File: src/rtl/recip_pkg.sv
// rtl/recip_pkg.sv - shared types, defaults and seed-table math for the reciprocal unit
package recip_pkg;

  typedef enum logic [2:0] {IDLE, SEED, MUL1, MUL2, DONE} state_t;

  localparam int DEFAULT_GUARD = 4;

  // round(2^frac / (1 + (i+0.5)/2^lut_bits)) done in integers: N=2^(frac+L+1), D=2^(L+1)+2i+1
  function automatic logic [31:0] seed_entry(input int i, input int lut_bits, input int frac);
    logic [63:0] num2;
    logic [63:0] den;
    num2 = 64'd1 << (frac + lut_bits + 2);
    den  = (64'd1 << (lut_bits + 1)) + 64'(2 * i + 1);
    seed_entry = 32'((num2 + den) / (64'd2 * den));
  endfunction

endpackage

File: src/rtl/recip_seed_lut.sv
// rtl/recip_seed_lut.sv - combinational seed table, entry i = 1/(1+(i+0.5)/2^LUT_BITS) in Q2.F
module recip_seed_lut
  import recip_pkg::*;
#(
  parameter int LUT_BITS = 4,
  parameter int F        = 19
) (
  input  logic [LUT_BITS-1:0] idx_i,
  output logic [F+1:0]        y0_o
);

  logic [F+1:0] table_w [2**LUT_BITS];

  for (genvar g = 0; g < 2**LUT_BITS; g++) begin : g_tbl
    assign table_w[g] = (F+2)'(seed_entry(g, LUT_BITS, F));
  end

  assign y0_o = table_w[idx_i];

endmodule

File: src/rtl/reciprocal_nr_unit.sv
// rtl/reciprocal_nr_unit.sv - iterative Newton-Raphson reciprocal, U1.(WIDTH-1) in and out
// RECIP_NORM_CHK_EN: adds err port and flags unnormalized operands instead of forcing the MSB.
module reciprocal_nr_unit
  import recip_pkg::*;
#(
  parameter int WIDTH    = 16,
  parameter int LUT_BITS = 4,
  parameter int ITER     = 2,
  parameter int GUARD    = DEFAULT_GUARD
) (
  input  logic             clk,
  input  logic             reset,
  input  logic             in_valid,
  output logic             in_ready,
  input  logic [WIDTH-1:0] in_x,
  output logic             out_valid,
  input  logic             out_ready,
  output logic [WIDTH-1:0] out_y,
  output logic             busy
`ifdef RECIP_NORM_CHK_EN
  ,
  output logic             err
`endif
);

  localparam int F  = WIDTH - 1 + GUARD;
  localparam int QW = F + 2;
  localparam logic [QW-1:0]    TWO_Q  = QW'(2) << F;
  localparam logic [QW-1:0]    ONE_Q  = QW'(1) << F;
  localparam logic [QW-1:0]    HALF_Q = QW'(1) << (GUARD - 1);
  localparam logic [2:0]       ITER_L = 3'(ITER);
  localparam logic [WIDTH-1:0] SAT_Y  = WIDTH'(1) << (WIDTH - 1);

  state_t           state_q;
  logic [QW-1:0]    x_q, y_q, t_q;
  logic [2:0]       iter_q, iter_d;
  logic             in_ready_q, out_valid_q, busy_q;
  logic [WIDTH-1:0] out_y_q;
  logic [WIDTH-1:0] x_norm;
  logic             bad_op;

`ifdef RECIP_NORM_CHK_EN
  logic bad_q, err_q;
  assign x_norm = in_x;
  assign bad_op = bad_q;
  assign err    = err_q;
`else
  assign x_norm = in_x | SAT_Y;
  assign bad_op = 1'b0;
`endif

  logic [QW-1:0] seed_y0;

  recip_seed_lut #(
    .LUT_BITS(LUT_BITS),
    .F       (F)
  ) u_seed (
    .idx_i(x_q[F-1 -: LUT_BITS]),
    .y0_o (seed_y0)
  );

  // Single shared multiplier: x*y in MUL1, y*(2-t) in MUL2
  logic [QW-1:0]   mul_a, mul_b, prod_q2f;
  logic [2*QW-1:0] full_prod;

  always_comb begin
    mul_a = x_q;
    mul_b = y_q;
    if (state_q == MUL2) begin
      mul_a = y_q;
      mul_b = TWO_Q - t_q;
    end
  end

  assign full_prod = mul_a * mul_b;
  assign prod_q2f  = QW'(full_prod >> F);
  assign iter_d    = iter_q + 3'd1;

  // Round to nearest so exact reciprocals (1/1.0) survive the downward truncation bias
  logic [QW-1:0]    y_rnd;
  logic [WIDTH-1:0] y_final;

  assign y_rnd   = y_q + HALF_Q;
  assign y_final = (y_rnd >= ONE_Q) ? SAT_Y : WIDTH'(y_rnd >> GUARD);

  always_ff @(posedge clk) begin
    if (reset) begin
      state_q     <= IDLE;
      x_q         <= '0;
      y_q         <= '0;
      t_q         <= '0;
      iter_q      <= '0;
      in_ready_q  <= 1'b1;
      out_valid_q <= 1'b0;
      out_y_q     <= '0;
      busy_q      <= 1'b0;
`ifdef RECIP_NORM_CHK_EN
      bad_q       <= 1'b0;
      err_q       <= 1'b0;
`endif
    end else begin
      case (state_q)
        IDLE: begin
          if (in_valid && in_ready_q) begin
            x_q        <= QW'({x_norm, {GUARD{1'b0}}});
            state_q    <= SEED;
            in_ready_q <= 1'b0;
            busy_q     <= 1'b1;
`ifdef RECIP_NORM_CHK_EN
            bad_q      <= ~in_x[WIDTH-1];
`endif
          end
        end
        SEED: begin
          y_q     <= seed_y0;
          iter_q  <= '0;
          state_q <= bad_op ? DONE : MUL1;
        end
        MUL1: begin
          t_q     <= prod_q2f;
          state_q <= MUL2;
        end
        MUL2: begin
          y_q     <= prod_q2f;
          iter_q  <= iter_d;
          state_q <= (iter_d < ITER_L) ? MUL1 : DONE;
        end
        DONE: begin
          // First DONE cycle registers the result; the handshake is taken from the next cycle on
          if (!out_valid_q) begin
            out_valid_q <= 1'b1;
            out_y_q     <= bad_op ? '1 : y_final;
`ifdef RECIP_NORM_CHK_EN
            err_q       <= bad_q;
`endif
          end else if (out_ready) begin
            out_valid_q <= 1'b0;
            state_q     <= IDLE;
            in_ready_q  <= 1'b1;
            busy_q      <= 1'b0;
`ifdef RECIP_NORM_CHK_EN
            err_q       <= 1'b0;
`endif
          end
        end
        default: begin
          state_q    <= IDLE;
          in_ready_q <= 1'b1;
          busy_q     <= 1'b0;
        end
      endcase
    end
  end

  assign in_ready  = in_ready_q;
  assign out_valid = out_valid_q;
  assign out_y     = out_y_q;
  assign busy      = busy_q;

endmodule

File: config.mk
export PLATFORM = ihp-sg13g2
export DESIGN_NAME = reciprocal_nr_unit
export DESIGN_NICKNAME = d
export VERILOG_FILES = /design/src/rtl/recip_pkg.sv /design/src/rtl/recip_seed_lut.sv /design/src/rtl/reciprocal_nr_unit.sv
export SDC_FILE = /design/constraint.sdc
export NUM_CORES = 1
export LEC_CHECK = 0
export BUFFER_PORTS_ARGS = -buffer_cell sg13g2_buf_2
export CORE_MARGIN = 20
export CORE_UTILIZATION = 30
export DETAILED_ROUTE_END_ITERATION = 6
export PLACE_DENSITY = 0.41
export SETUP_SLACK_MARGIN = 0.3
export SYNTH_ARGS = -nofsm -noshare
export SYNTH_HDL_FRONTEND = slang
export SYNTH_SLANG_ARGS = --single-unit
File: constraint.sdc
create_clock -name clk -period 9.8 [get_ports clk]
set_clock_uncertainty 0.15 [all_clocks]
set_input_delay 1.96 -clock clk [delete_from_list [all_inputs] [get_ports clk]]
set_output_delay 1.96 -clock clk [all_outputs]
set_load 0.05 [all_outputs]
==> Yosys cells after proc, flatten, opt, wreduce, memory -nomap -nowiden <==
Memories as Yosys holds them, arrays and structs flattened.
Cells that the tools add are included.
{ "classes": {"n_lt_le_gt_ge": 3, "n_reduce_logical": 8, "n_eq_ne": 7, "addsub": 3, "n_mul": 1, "mux": 22, "n_bitwise": 3} }
{ "op_table": {"columns": ["op", "n"], "rows": [
  ["two-way mux 21 bit", 4],
  ["case mux 21 bit (2 select lines)", 1],
  ["multiplier 21 x 21 -> 40 bit", 1],
  ["adder 21 x 4 -> 21 bit, second input constant", 1],
  ["greater-or-equal comparator 21 x 20 -> 1 bit, second input constant", 1],
  ["subtractor 21 bit, first input constant", 1],
  ["two-way mux 16 bit", 1],
  ["case mux 3 bit (5 select lines)", 1],
  ["two-way mux 3 bit", 4],
  ["two-way mux 1 bit", 8],
  ["equality test 3 x 2 -> 1 bit, second input constant", 2],
  ["inequality test 2 bit, second input constant", 3],
  ["case mux 1 bit (3 select lines)", 2],
  ["case mux 3 bit (2 select lines)", 1],
  ["greater-or-equal comparator 5 bit, second input constant", 1],
  ["inverter 4 -> 5 bit", 1],
  ["AND reduction 2 bit", 2],
  ["AND reduction 4 bit", 1],
  ["adder 3 x 1 -> 3 bit, second input constant", 1],
  ["equality test 3 x 1 -> 1 bit, second input constant", 1],
  ["equality test 3 bit, second input constant", 1],
  ["logical NOT 3 bit", 1],
  ["less-than comparator 3 x 2 -> 1 bit, second input constant", 1],
  ["AND reduction 3 bit", 1],
  ["other kinds (4)", 5]
]} }
{ "word_totals": {"mem_bits_ro": 336, "ff_bits": 83, "in_bits": 20, "n_memories": 1, "wordCells": 57} }
{ "mem_list": {"columns": ["memory", "depth", "word_bits", "read_ports", "rd_ports_with_merged_regs", "wr", "line", "rtl"], "rows": [
  ["(name not given)", 16, 21, 1, 0, 0, "recip_seed_lut.sv:18", "assign y0_o = table_w[idx_i];"]
]} }

==> Longest topological paths before layout <==
Gate-level depths: netlist of run 1.
{ "logic_depth": {"depth_word": 5, "mapped_depth": 45} }

==> By module <==
A second synthesis of run 1 with hierarchy kept.
{ "unflattened": {"cells_unflattened": 4715, "hier_area_um2": 49524.6} }
{ "modules_own_cells": {"columns": ["module", "area_per_inst_um2", "n_inst", "cells_each"], "rows": [
  ["reciprocal_nr_unit", 48613.8, 1, 4636],
  ["recip_seed_lut", 910.8, 1, 79]
]} }

==> Worst setup path before layout of run 1 <==
Ideal clock, no wire load.
{ "synth_timing": {"kind": "register to register", "start": "register t_q[1]", "end": "register y_q[15]", "t_arrival_ps": 4689, "setup_slack_ps": 4844, "stages_incl_launch_ff": 43, "t_required_ps": 9533, "path_cell_list": "dfrbpq_1 buf_8 nor4_2 xnor2_1 buf_4 o21ai_1 buf_4 buf_8 a221oi_1 buf_1 or3_1 buf_1 a221oi_1 or4_1 buf_1 xnor2_1 xnor2_1 xor2_1 [7 not listed] xor2_1 nor2b_2 nand4_1 and3_2 a21oi_2 o21ai_1 a22oi_1 buf_4 o21ai_1 a221oi_1 buf_2 a21o_1 a22oi_1 o21ai_1 xor2_1 a22oi_1 o21ai_1 and2_1"} }
{ "synth_via": {"elab_chain_cells": 4} }
{ "synth_rtl": {"columns": ["element", "line", "rtl"], "rows": [
  ["start, declared", "reciprocal_nr_unit.sv:35", "logic [QW-1:0] x_q, y_q, t_q;"],
  ["start signal, assigned", "reciprocal_nr_unit.sv:120", "t_q <= prod_q2f;"],
  ["subtractor 21 bit", "reciprocal_nr_unit.sv:71", "mul_b = TWO_Q - t_q;"],
  ["two-way mux 21 bit", "reciprocal_nr_unit.sv:69", "if (state_q == MUL2) begin"],
  ["multiplier 21 x 21 -> 40 bit", "reciprocal_nr_unit.sv:75", "assign full_prod = mul_a * mul_b;"],
  ["case mux 21 bit (2 select lines)", "reciprocal_nr_unit.sv:102", "case (state_q)"],
  ["end signal, assigned", "reciprocal_nr_unit.sv:115", "y_q <= seed_y0;"],
  ["end signal, assigned", "reciprocal_nr_unit.sv:124", "y_q <= prod_q2f;"],
  ["end, declared", "reciprocal_nr_unit.sv:35", null]
]} }
No other way between the ends.
A chain may end at the register's enable or synchronous reset.

==> Worst setup path in the final report of run 1 <==
{ "layout_timing": {"start": "register state_q[1]", "end": "register y_q[15]"} }
{ "layout_via": {"elab_chain_cells": 4} }
{ "layout_rtl": {"columns": ["element", "line", "rtl"], "rows": [
  ["start, declared", "reciprocal_nr_unit.sv:34", "state_t state_q;"],
  ["start signal, assigned", "reciprocal_nr_unit.sv:117", "state_q <= bad_op ? DONE : MUL1;"],
  ["start signal, assigned", "reciprocal_nr_unit.sv:126", "state_q <= (iter_d < ITER_L) ? MUL1 : DONE;"],
  ["equality test 3 x 2 -> 1 bit", "reciprocal_nr_unit.sv:69, reciprocal_nr_unit.sv:102", null],
  ["two-way mux 21 bit", "reciprocal_nr_unit.sv:69", null],
  ["multiplier 21 x 21 -> 40 bit", "reciprocal_nr_unit.sv:75", null],
  ["case mux 21 bit (2 select lines)", "reciprocal_nr_unit.sv:102", null]
]} }
Several ways; a longest one is shown, not always the timed one.

==> flow_summary.yaml, run 1 <==
min_path:
  hp-class: "register to register"
clocking:
  path_clk_slew_ns: 0.02
  cts.repair.resized: 0
  cts.path.max_buffers: 2
  clock-root-buffer: "buf_16"
  cts.sinks: 83
  htree_levels: 4
  post-cts-setup-buffers: 0
  holdBufCountCts: 0
  insertion_delay_ns: 0.22
  cts_made_buffers: 17
  tritoncts: "done"
drt:
  drtIter0Drc: 1895
  metal3_length_um: 76430
  avgViaCountPerCell: 6.845
  wl_per_cell_um: 34.67
  antenna_left: 0
  wirelength_um: 159700
  firstDrtPassIters: 5
  metal2Wirelength_um: 74190
  drc_errors: 0
  metal4_length_um: 8210
  vias: 31520
die:
  ioPinCount: 39
  tapCellCount: 0
  floorplan.die.width_um: 451.3
  rows: 108
  core_area_um2: 167700
  die_h_um: 451.3
  die_area_um2: 203700
  initial_utilization: 0.3026
timing:
  setup_viol: 0
  worst_slew_pin_slew_ns: 0.9308
  rsz0062_at_grt: "no"
  hold_viol: 0
  slew_headroom: 0.6288
  tns_ns: 0
  maxSlewViolCount: 0
  drv_fanout: 1
  min_period_ns: 7.446
  max_freq_ghz: 0.1343
  period_share: 0.7598
placement:
  place_inst: 4575
  place.port_buffers: 37
  dp_hpwl_um: 137100
  place.gp.congestion: 0.5395
worst_setup_path:
  required_ns: 9.75
  cpPeakStageDelay_ns: 0.53
  critPathKind: "register to register"
  endpoint_kind: "register"
  cp_max_fo: 8
  cp-start-kind: "register"
  arrival_ns: 7.40
  path_common_cell: "o21ai_1"
  cp_slowest_cell: "nand3b_1"
global_routing:
  grt_max_degree: 17
  grt_pass1_wl_um: 229400
  antenna_found_initial: 0
  grt_use_total: 0.09875
  grt_pass1_vias: 30250
  grt.overflow.total: 0
cells_and_area:
  fin_nets: 4614
  drive_above_1_share: 0.02041
  fillCellCount: 11970
  area_growth_pct: -3.521
  postLayoutCoreUtil: 0.2920
  final_cells: 4605
  diodes: 0
yosys:
  yosysTopAreaCell: "xnor2_1"
  synth_top_cells_by_count: "nand2_1 (681), xnor2_1 (515), nor2_1 (478)"
  synthCells: 4789
  synth.top_cell.area_share: 0.1473
  yosysWarnings: 1
  ys_ff_latch: 83
  netlist_top_cells_area: "xnor2_1 (15%), nand2_1 (9.7%), dfrbpq_1 (8.0%)"
  syn_area_um2: 50760
  synth_ff_type: "dfrbpq_1"
  synth_most_common_cell: "nand2_1"
  synth_cell_types: 40
  syn_avg_cell_area_um2: 10.60
  yosysSeqAreaShare: 0.08011
power:
  power.total_mw: 1.792
  ir_drop_uv: 2107
  p_per_area_nw_per_um2: 36.59
  p_leak_nw: 7486
run_status:
  violations: "max-fanout violations"
  outcome: "complete, but fails checks"
job:
  cap_violations: 0
cell type report:
| class | instances | area (um2) | share of cell area |
|---|---|---|---|
| clock buffers | 17 | 771.1 | 0.01575 |
| flip-flops and latches | 83 | 4066 | 0.08302 |
| clock inverters | 13 | 70.76 | 0.001445 |
| multi-input cells | 3991 | 40550 | 0.8281 |
| repair buffers | 309 | 2312 | 0.04720 |
| tie cells | 83 | 602.4 | 0.01230 |
| inverters | 109 | 598.8 | 0.01223 |
worst paths after layout:
| path | start | to | slack (ns) | cells past startpoint |
|---|---|---|---|---|
| worst max-delay path | state_q[1]$_SDFFE_PP0P_ | y_q[15]$_SDFFE_PP0P_ | 2.35 | 35 |
| worst max register to register | state_q[1]$_SDFFE_PP0P_ | y_q[15]$_SDFFE_PP0P_ | 2.35 | 35 |
| worst min-delay path | out_y[15]$_SDFFE_PP0P_ | out_y[15]$_SDFFE_PP0P_ | 0.15 | 2 |
| worst min register to register | out_y[15]$_SDFFE_PP0P_ | out_y[15]$_SDFFE_PP0P_ | 0.15 | 2 |
routing by layer:
metal / part of all wire / GRT usage / vias up
Metal4: 0.051 / 0.003067 / 33
Metal1: - / - / 15650
Metal5: 0.0052 / 0.001264 / -
Metal2: 0.46 / 0.2210 / 14820
Metal3: 0.48 / 0.1737 / 1023
per-stage QoR:
| step | hold slack (ns) | cell area [um2] | setup slack (ns) |
|---|---|---|---|
| floorplan | 0.1303 | 51360 | 4.844 |
| global placement | 0.1369 | 48130 | 2.258 |
| detailed placement | 0.1436 | 48130 | 2.279 |
| CTS | 0.1512 | 48970 | 2.248 |
| global route | 0.1675 | 48970 | 1.443 |
| finish | 0.1484 | 48970 | 2.354 |
cell families (layout without fill, tap and decap cells):
kind of cell / count (synthesis) / count (layout) / share of synthesized area
and+or+nand+nor: 2079 / 2079 / 0.3493
AOI/OAI and AO/OA: 1181 / 1181 / 0.2379
buffers and inverters: 714 / 448 / 0.1209
xor gates and xnor gates: 694 / 694 / 0.1985
DFF: 83 / 83 / 0.08011
muxes: 37 / 37 / 0.01323
other: 1 / 83 / 0.0001430
registers in the layout (all words and copies together), names as in the netlist:
register	count
busy	1
in_ready	1
iter_q	3
out_valid	1
out_y	16
state_q	3
t_q	21
x_q	16
y_q	21
cell usage in the layout (no fill, tap or decap), drive strengths merged, types with 39 or more instances in the layout:
cell type | synthesis | final
a21o | 116 | 116
a21oi | 389 | 389
a221oi | 112 | 112
a22oi | 153 | 153
and2 | 130 | 130
buf | 605 | 326
dfrbpq | 83 | 83
inv | 109 | 122
nand2 | 681 | 681
nand2b | 89 | 89
nand3 | 180 | 180
nand4 | 85 | 85
nor2 | 486 | 486
nor2b | 67 | 67
nor3 | 94 | 94
nor4 | 39 | 39
o21ai | 411 | 411
or2 | 90 | 90
or3 | 50 | 50
tiehi | 1 | 83
xnor2 | 515 | 515
xor2 | 179 | 179
power by group:
part	total, mW	internal (mW)	switching (mW)
registers	0.506	0.482	0.0234
clock network	0.379	0.254	0.118
logic	0.908	0.257	0.650
total	1.79	0.993	0.791
critical path, delay by kind of cell, from the launching register on:
kind / cells / cell delay (ns)
compound gates: 16 / 2.77
xor+xnor: 8 / 1.63
simple gates: 7 / 1.54
buf+inv: 4 / 0.98
flops: 1 / 0.25
(Power assumes the default switching activity.)
==> inputs of run 2 (changes only) <==
Clock period 9.8 ns to 7.2 ns, I/O delays scaled along.
==> run 2 against run 1 <==
Compared with the run above: the flow still finishes with violations (max-fanout violations); clock power rose by 36%; die area did not move; fmax rose by 16%; critical endpoint unchanged; register-to-register slack got worse by 1.6 ns; final area rose by 2.8%; wire length rose by 2.2%; worst setup slack got worse by 1.6 ns; sequential share of layout area fell by 0.23 points; highest routed layer unchanged.
==> flow_summary.yaml, run 2 (synthesized netlist as in run 1, its figures left out) <==
run_status:
  outcome: "complete, but fails checks"
  violations: "max-fanout violations"
worst_setup_path:
  arrival_ns: 6.38
  path_common_cell: "o21ai_1"
  r2r_cells: 37
  cp-start-kind: "register"
  cpPeakStageDelay_ns: 0.39
  required_ns: 7.16
  critPathKind: "register to register"
  cp_slowest_cell: "a221oi_1"
  cp_max_fo: 8
  endpoint_kind: "register"
timing:
  maxSlewViolCount: 0
  rsz0062_at_grt: "no"
  max_freq_ghz: 0.1556
  hold_viol: 0
  slew_headroom: 0.7240
  fin_ws_ns: 0.7733
  period_share: 0.8926
  tns_ns: 0
  drv_fanout: 1
  min_period_ns: 6.427
  worst_slew_pin_slew_ns: 0.6921
  setup_viol: 0
min_path:
  hold_depth: 2
  hp-class: "register to register"
clocking:
  tritoncts: "done"
  cts.sinks: 83
  cts_made_buffers: 17
  holdBufCountCts: 0
  cts.path.max_buffers: 2
  htree_levels: 4
  clock-root-buffer: "buf_16"
  insertion_delay_ns: 0.22
  path_clk_slew_ns: 0.03
cells_and_area:
  area_growth_pct: -0.8078
  final_cell_mix: "nand2_1 (681), xnor2_1 (515), nor2_1 (478)"
  diodes: 0
  fillCellCount: 11980
  design_area_um2: 50350
  top_regs: "t_q (21), y_q (21)"
  drive_above_1_share: 0.02793
  final_cells: 4762
  fin_nets: 4771
  final_common_cell: "nand2_1"
drt:
  firstDrtPassIters: 5
  avgViaCountPerCell: 6.739
  wirelength_um: 163100
  antenna_left: 0
  metal4_length_um: 8281
  metal3_length_um: 78120
  wl_per_cell_um: 34.25
  vias: 32090
  drtIter0Drc: 2085
  metal2Wirelength_um: 75820
  drc_errors: 0
die:
  die_h_um: 451.3
  die_area_um2: 203700
  core_area_um2: 167700
  tapCellCount: 0
  initial_utilization: 0.3026
  rows: 108
  floorplan.die.width_um: 451.3
  ioPinCount: 39
placement:
  place.port_buffers: 37
  place.gp.congestion: 0.5535
  place_inst: 4712
  pre_cts_slack_ns: 0.5002
  dpl-instance-area_um2: 49280
  dp_hpwl_um: 141000
power:
  ir_drop_uv: 1596
  p_per_area_nw_per_um2: 49.93
  p_leak_nw: 7409
  power.total_mw: 2.514
global_routing:
  grt_pass1_vias: 30820
  grt_use_total: 0.1007
  grt.overflow.total: 0
  grt_max_degree: 17
  grt_pass1_wl_um: 233100
  antenna_found_initial: 0
job:
  cap_violations: 0
run 2: changes by cell type in the layout (fill, tap and decap cells not counted), sizes merged:
cell,delta
buf,+157
run 2: cell type report:
| class | instances | area [um2] | area share |
|---|---|---|---|
| clock buffers | 17 | 771.1 | 0.01531 |
| multi-input cells | 3991 | 40560 | 0.8055 |
| inverters | 109 | 598.8 | 0.01189 |
| flip-flops and latches | 83 | 4066 | 0.08075 |
| repair buffers | 466 | 3685 | 0.07319 |
| clock inverters | 13 | 70.76 | 0.001405 |
| tie cells | 83 | 602.4 | 0.01196 |
run 2: routing by layer:
layer,track usage,up-vias,part of all wire
Metal1,-,15990,-
Metal2,0.2252,15080,0.46
Metal3,0.1769,992,0.48
Metal4,0.003537,36,0.051
Metal5,0.001464,-,0.0053
run 2: final timing paths:
check / endpoint / start / slack (ns)
worst min register to register: t_q[20]$_SDFFE_PP0P_ / t_q[20]$_SDFFE_PP0P_ / 0.15
worst max-delay path: y_q[15]$_SDFFE_PP0P_ / state_q[0]$_SDFFE_PP0P_ / 0.77
worst max register to register: y_q[15]$_SDFFE_PP0P_ / state_q[0]$_SDFFE_PP0P_ / 0.77
worst min-delay path: t_q[20]$_SDFFE_PP0P_ / t_q[20]$_SDFFE_PP0P_ / 0.15
run 2: stage by stage:
stage | hold WS, ns | util
2_1_floorplan | 0.1303 | -
5_1_grt | 0.1822 | 0.3002
3_3_place_gp | 0.1393 | 0.2938
4_1_cts | 0.1586 | 0.2988
6_report | 0.1549 | 0.3002
3_5_place_dp | 0.1422 | 0.2938
run 2: worst max-delay path, delay by kind of cell, from the launching register on:
family / cells / cell delay (ns)
AOI/OAI and AO/OA: 14 / 1.77
xor gates and xnor gates: 7 / 1.50
buffers and inverters: 7 / 1.00
DFF: 1 / 0.18
and+or+nand+nor: 9 / 1.68
run 2: power breakdown:
part           switching, mW  internal, mW
registers             0.0323         0.656
clock network          0.162         0.346
logic                  0.911         0.400
run 2: what timing repair did:
action | 4_1_cts | 5_1_grt
resized for setup | 0 | 3
setup buffers | 0 | 20
setup endpoints to repair | 0 | 16
==> inputs of run 3 (changes only) <==
Settings changed: ABC_AREA set to 1, CORE_ASPECT_RATIO set to 1.5.
==> run 3 against run 2 <==
Compared with the run above: the run still ends with max-fanout violations unresolved; worst setup slack improved by 0.21 ns; critical path depth is 9 higher; sequential share of layout area increased by 2.0 points; die area fell by 22%; sequential power up 7.6%; via count decreased by 28%; largest power group unchanged; highest routed layer is now Metal4.
==> flow_summary.yaml, run 3 <==
placement:
  place.gp.congestion: 0.4798
  place.port_buffers: 37
  dp_hpwl_um: 95290
yosys:
  synth_most_common_cell: "nand2_1"
  ys_ff_latch: 83
  synthCells: 3816
  yosysSeqAreaShare: 0.1055
  synth_cell_types: 36
  yosysTopAreaCell: "xor2_1"
  synth_ff_type: "dfrbpq_1"
  syn_area_um2: 38550
  netlist_top_cells_area: "xor2_1 (14%), nand2_1 (14%), dfrbpq_1 (11%)"
  synth.top_cell.area_share: 0.1435
  synth_top_cells_by_count: "nand2_1 (720), nor2_1 (507), inv_1 (403)"
  syn_avg_cell_area_um2: 10.10
  yosysWarnings: 1
worst_setup_path:
  endpoint_kind: "register"
  cp_max_fo: 5
  r2r_cells: 46
  required_ns: 7.12
  arrival_ns: 6.14
  r2r_start: "t_q[0]$_SDFFE_PP0P_"
  path_common_cell: "nand2_2"
  cp_slowest_cell: "nand4_1"
  reg2reg_slack_ns: 0.99
  r2r_end: "y_q[15]$_SDFFE_PP0P_"
  critPathKind: "register to register"
  cp-start-kind: "register"
  cpPeakStageDelay_ns: 0.23
die:
  tapCellCount: 0
  die_h_um: 479.0
  floorplan.die.width_um: 332.7
  ioPinCount: 39
  die_area_um2: 159400
  rows: 115
  core_area_um2: 127100
  initial_utilization: 0.3034
timing:
  tns_ns: 0
  period_share: 0.8631
  worst_slew_pin_slew_ns: 0.8670
  min_period_ns: 6.215
  maxSlewViolCount: 0
  slew_headroom: 0.6542
  holdWs_ns: 0.1514
  max_freq_ghz: 0.1609
  hold_viol: 0
  drv_fanout: 1
  setup_viol: 0
  rsz0062_at_grt: "yes"
clocking:
  cts.sinks: 83
  tritoncts: "done"
  path_clk_slew_ns: 0.02
  cts_made_buffers: 17
  clock-root-buffer: "buf_16"
  insertion_delay_ns: 0.22
  htree_levels: 4
  cts.path.max_buffers: 2
global_routing:
  grt_max_degree: 17
  antenna_found_initial: 0
  grt_use_total: 0.08818
  grt.overflow.total: 0
  grt_pass1_wl_um: 159400
  grt_pass1_vias: 21820
drt:
  avgViaCountPerCell: 5.768
  drc_errors: 0
  antenna_left: 0
  wl_per_cell_um: 27.53
  wirelength_um: 109900
  drtIter0Drc: 1230
  vias: 23030
  metal4_length_um: 3732
  firstDrtPassIters: 5
  metal2Wirelength_um: 66590
  metal3_length_um: 39590
min_path:
  hp-class: "register to register"
  hold_end: "x_q[4]$_SDFFE_PP0P_"
  hold_start: "x_q[4]$_SDFFE_PP0P_"
  hold_depth: 2
cells_and_area:
  drive_above_1_share: 0.05336
  fin_nets: 4001
  diodes: 0
  top_regs: "t_q (21), y_q (21)"
  fillCellCount: 9130
  final_common_cell: "nand2_1"
  postLayoutCoreUtil: 0.3178
  area_growth_pct: 4.768
  final_cell_mix: "nand2_1 (715), nor2_1 (504), inv_1 (411)"
power:
  p_leak_nw: 5449
  power.total_mw: 3.889
  ir_drop_uv: 4473
  p_per_area_nw_per_um2: 96.30
run_status:
  violations: "max-fanout violations"
  outcome: "complete, but fails checks"
job:
  cap_violations: 0
==> run 3: cell types whose count changed in the layout (fill, tap and decap cells not counted), sizes merged, moves of 110 or more <==
cell   previous run  this run
a21oi           389       279
a22oi           153        15
buf             483       253
inv             122       430
o21ai           411       141
xnor2           515       274
xor2            179       381
==> run 3: metal layers <==
metal,vias up,global-route usage,part of all wire
Metal5,-,0,0
Metal4,0,0.0005305,0.034
Metal3,448,0.1154,0.36
Metal2,10400,0.2514,0.61
Metal1,12180,-,-
==> run 3: critical path: cells and delay by family (launching register included) <==
family | cells | cell delay [ns]
and+or+nand+nor | 29 | 3.18
xor gates and xnor gates | 9 | 1.40
DFF | 1 | 0.21
AOI/OAI and AO/OA | 3 | 0.45
buffers and inverters | 5 | 0.66
==> run 3: kinds of logic after synthesis <==
family                 synth area share
buffers and inverters            0.1022
flip-flops                       0.1055
other                         0.0001883
AO/OA/AOI/OAI                    0.1351
XOR/XNOR                         0.2466
AND/OR/NAND/NOR                  0.4105
==> run 3: what timing repair did <==
action | in CTS | in global routing
hold buffers | 0 | 0
resized for setup | 0 | 26
hold endpoints to repair | 0 | 0
setup buffers | 0 | 40
setup endpoints to repair | 0 | 28
==> run 3: through the flow <==
step                area (um2)  setup WS (ns)  cells
floorplan                39150          2.112   3898
global placement         39030         0.5696   3922
detailed placement       39030         0.5230   3922
CTS                      39870         0.4769   3952
global route             40390         0.2842   3992
finish                   40390         0.9854   3992
==> run 3: final cells by class <==
cell class | instances | area (um2) | area share
repair buffers | 236 | 1969 | 0.04874
clock inverters | 13 | 70.76 | 0.001752
inverters | 417 | 2322 | 0.05750
flip-flops and latches | 83 | 4066 | 0.1007
clock buffers | 17 | 771.1 | 0.01909
tie cells | 83 | 602.4 | 0.01491
multi-input cells | 3143 | 30590 | 0.7573
==> run 3: power breakdown <==
group	switching [mW]	total, mW	internal (mW)
logic	1.70	2.64	0.937
clock network	0.162	0.513	0.346
registers	0.0389	0.740	0.701
total	1.90	3.89	1.98
==> run 3: worst max path at each step <==
stage                                        from                    to  slack [ns]
after floorplan               t_q[0]$_SDFFE_PP0P_  y_q[19]$_SDFFE_PP0P_        2.11
after global placement    state_q[0]$_SDFFE_PP0P_  y_q[14]$_SDFFE_PP0P_        0.57
after detailed placement  state_q[0]$_SDFFE_PP0P_  y_q[17]$_SDFFE_PP0P_        0.52
after CTS                 state_q[0]$_SDFFE_PP0P_  y_q[17]$_SDFFE_PP0P_        0.48
after global routing          t_q[0]$_SDFFE_PP0P_  t_q[17]$_SDFFE_PP0P_        0.28
final                         t_q[0]$_SDFFE_PP0P_  y_q[15]$_SDFFE_PP0P_        0.99
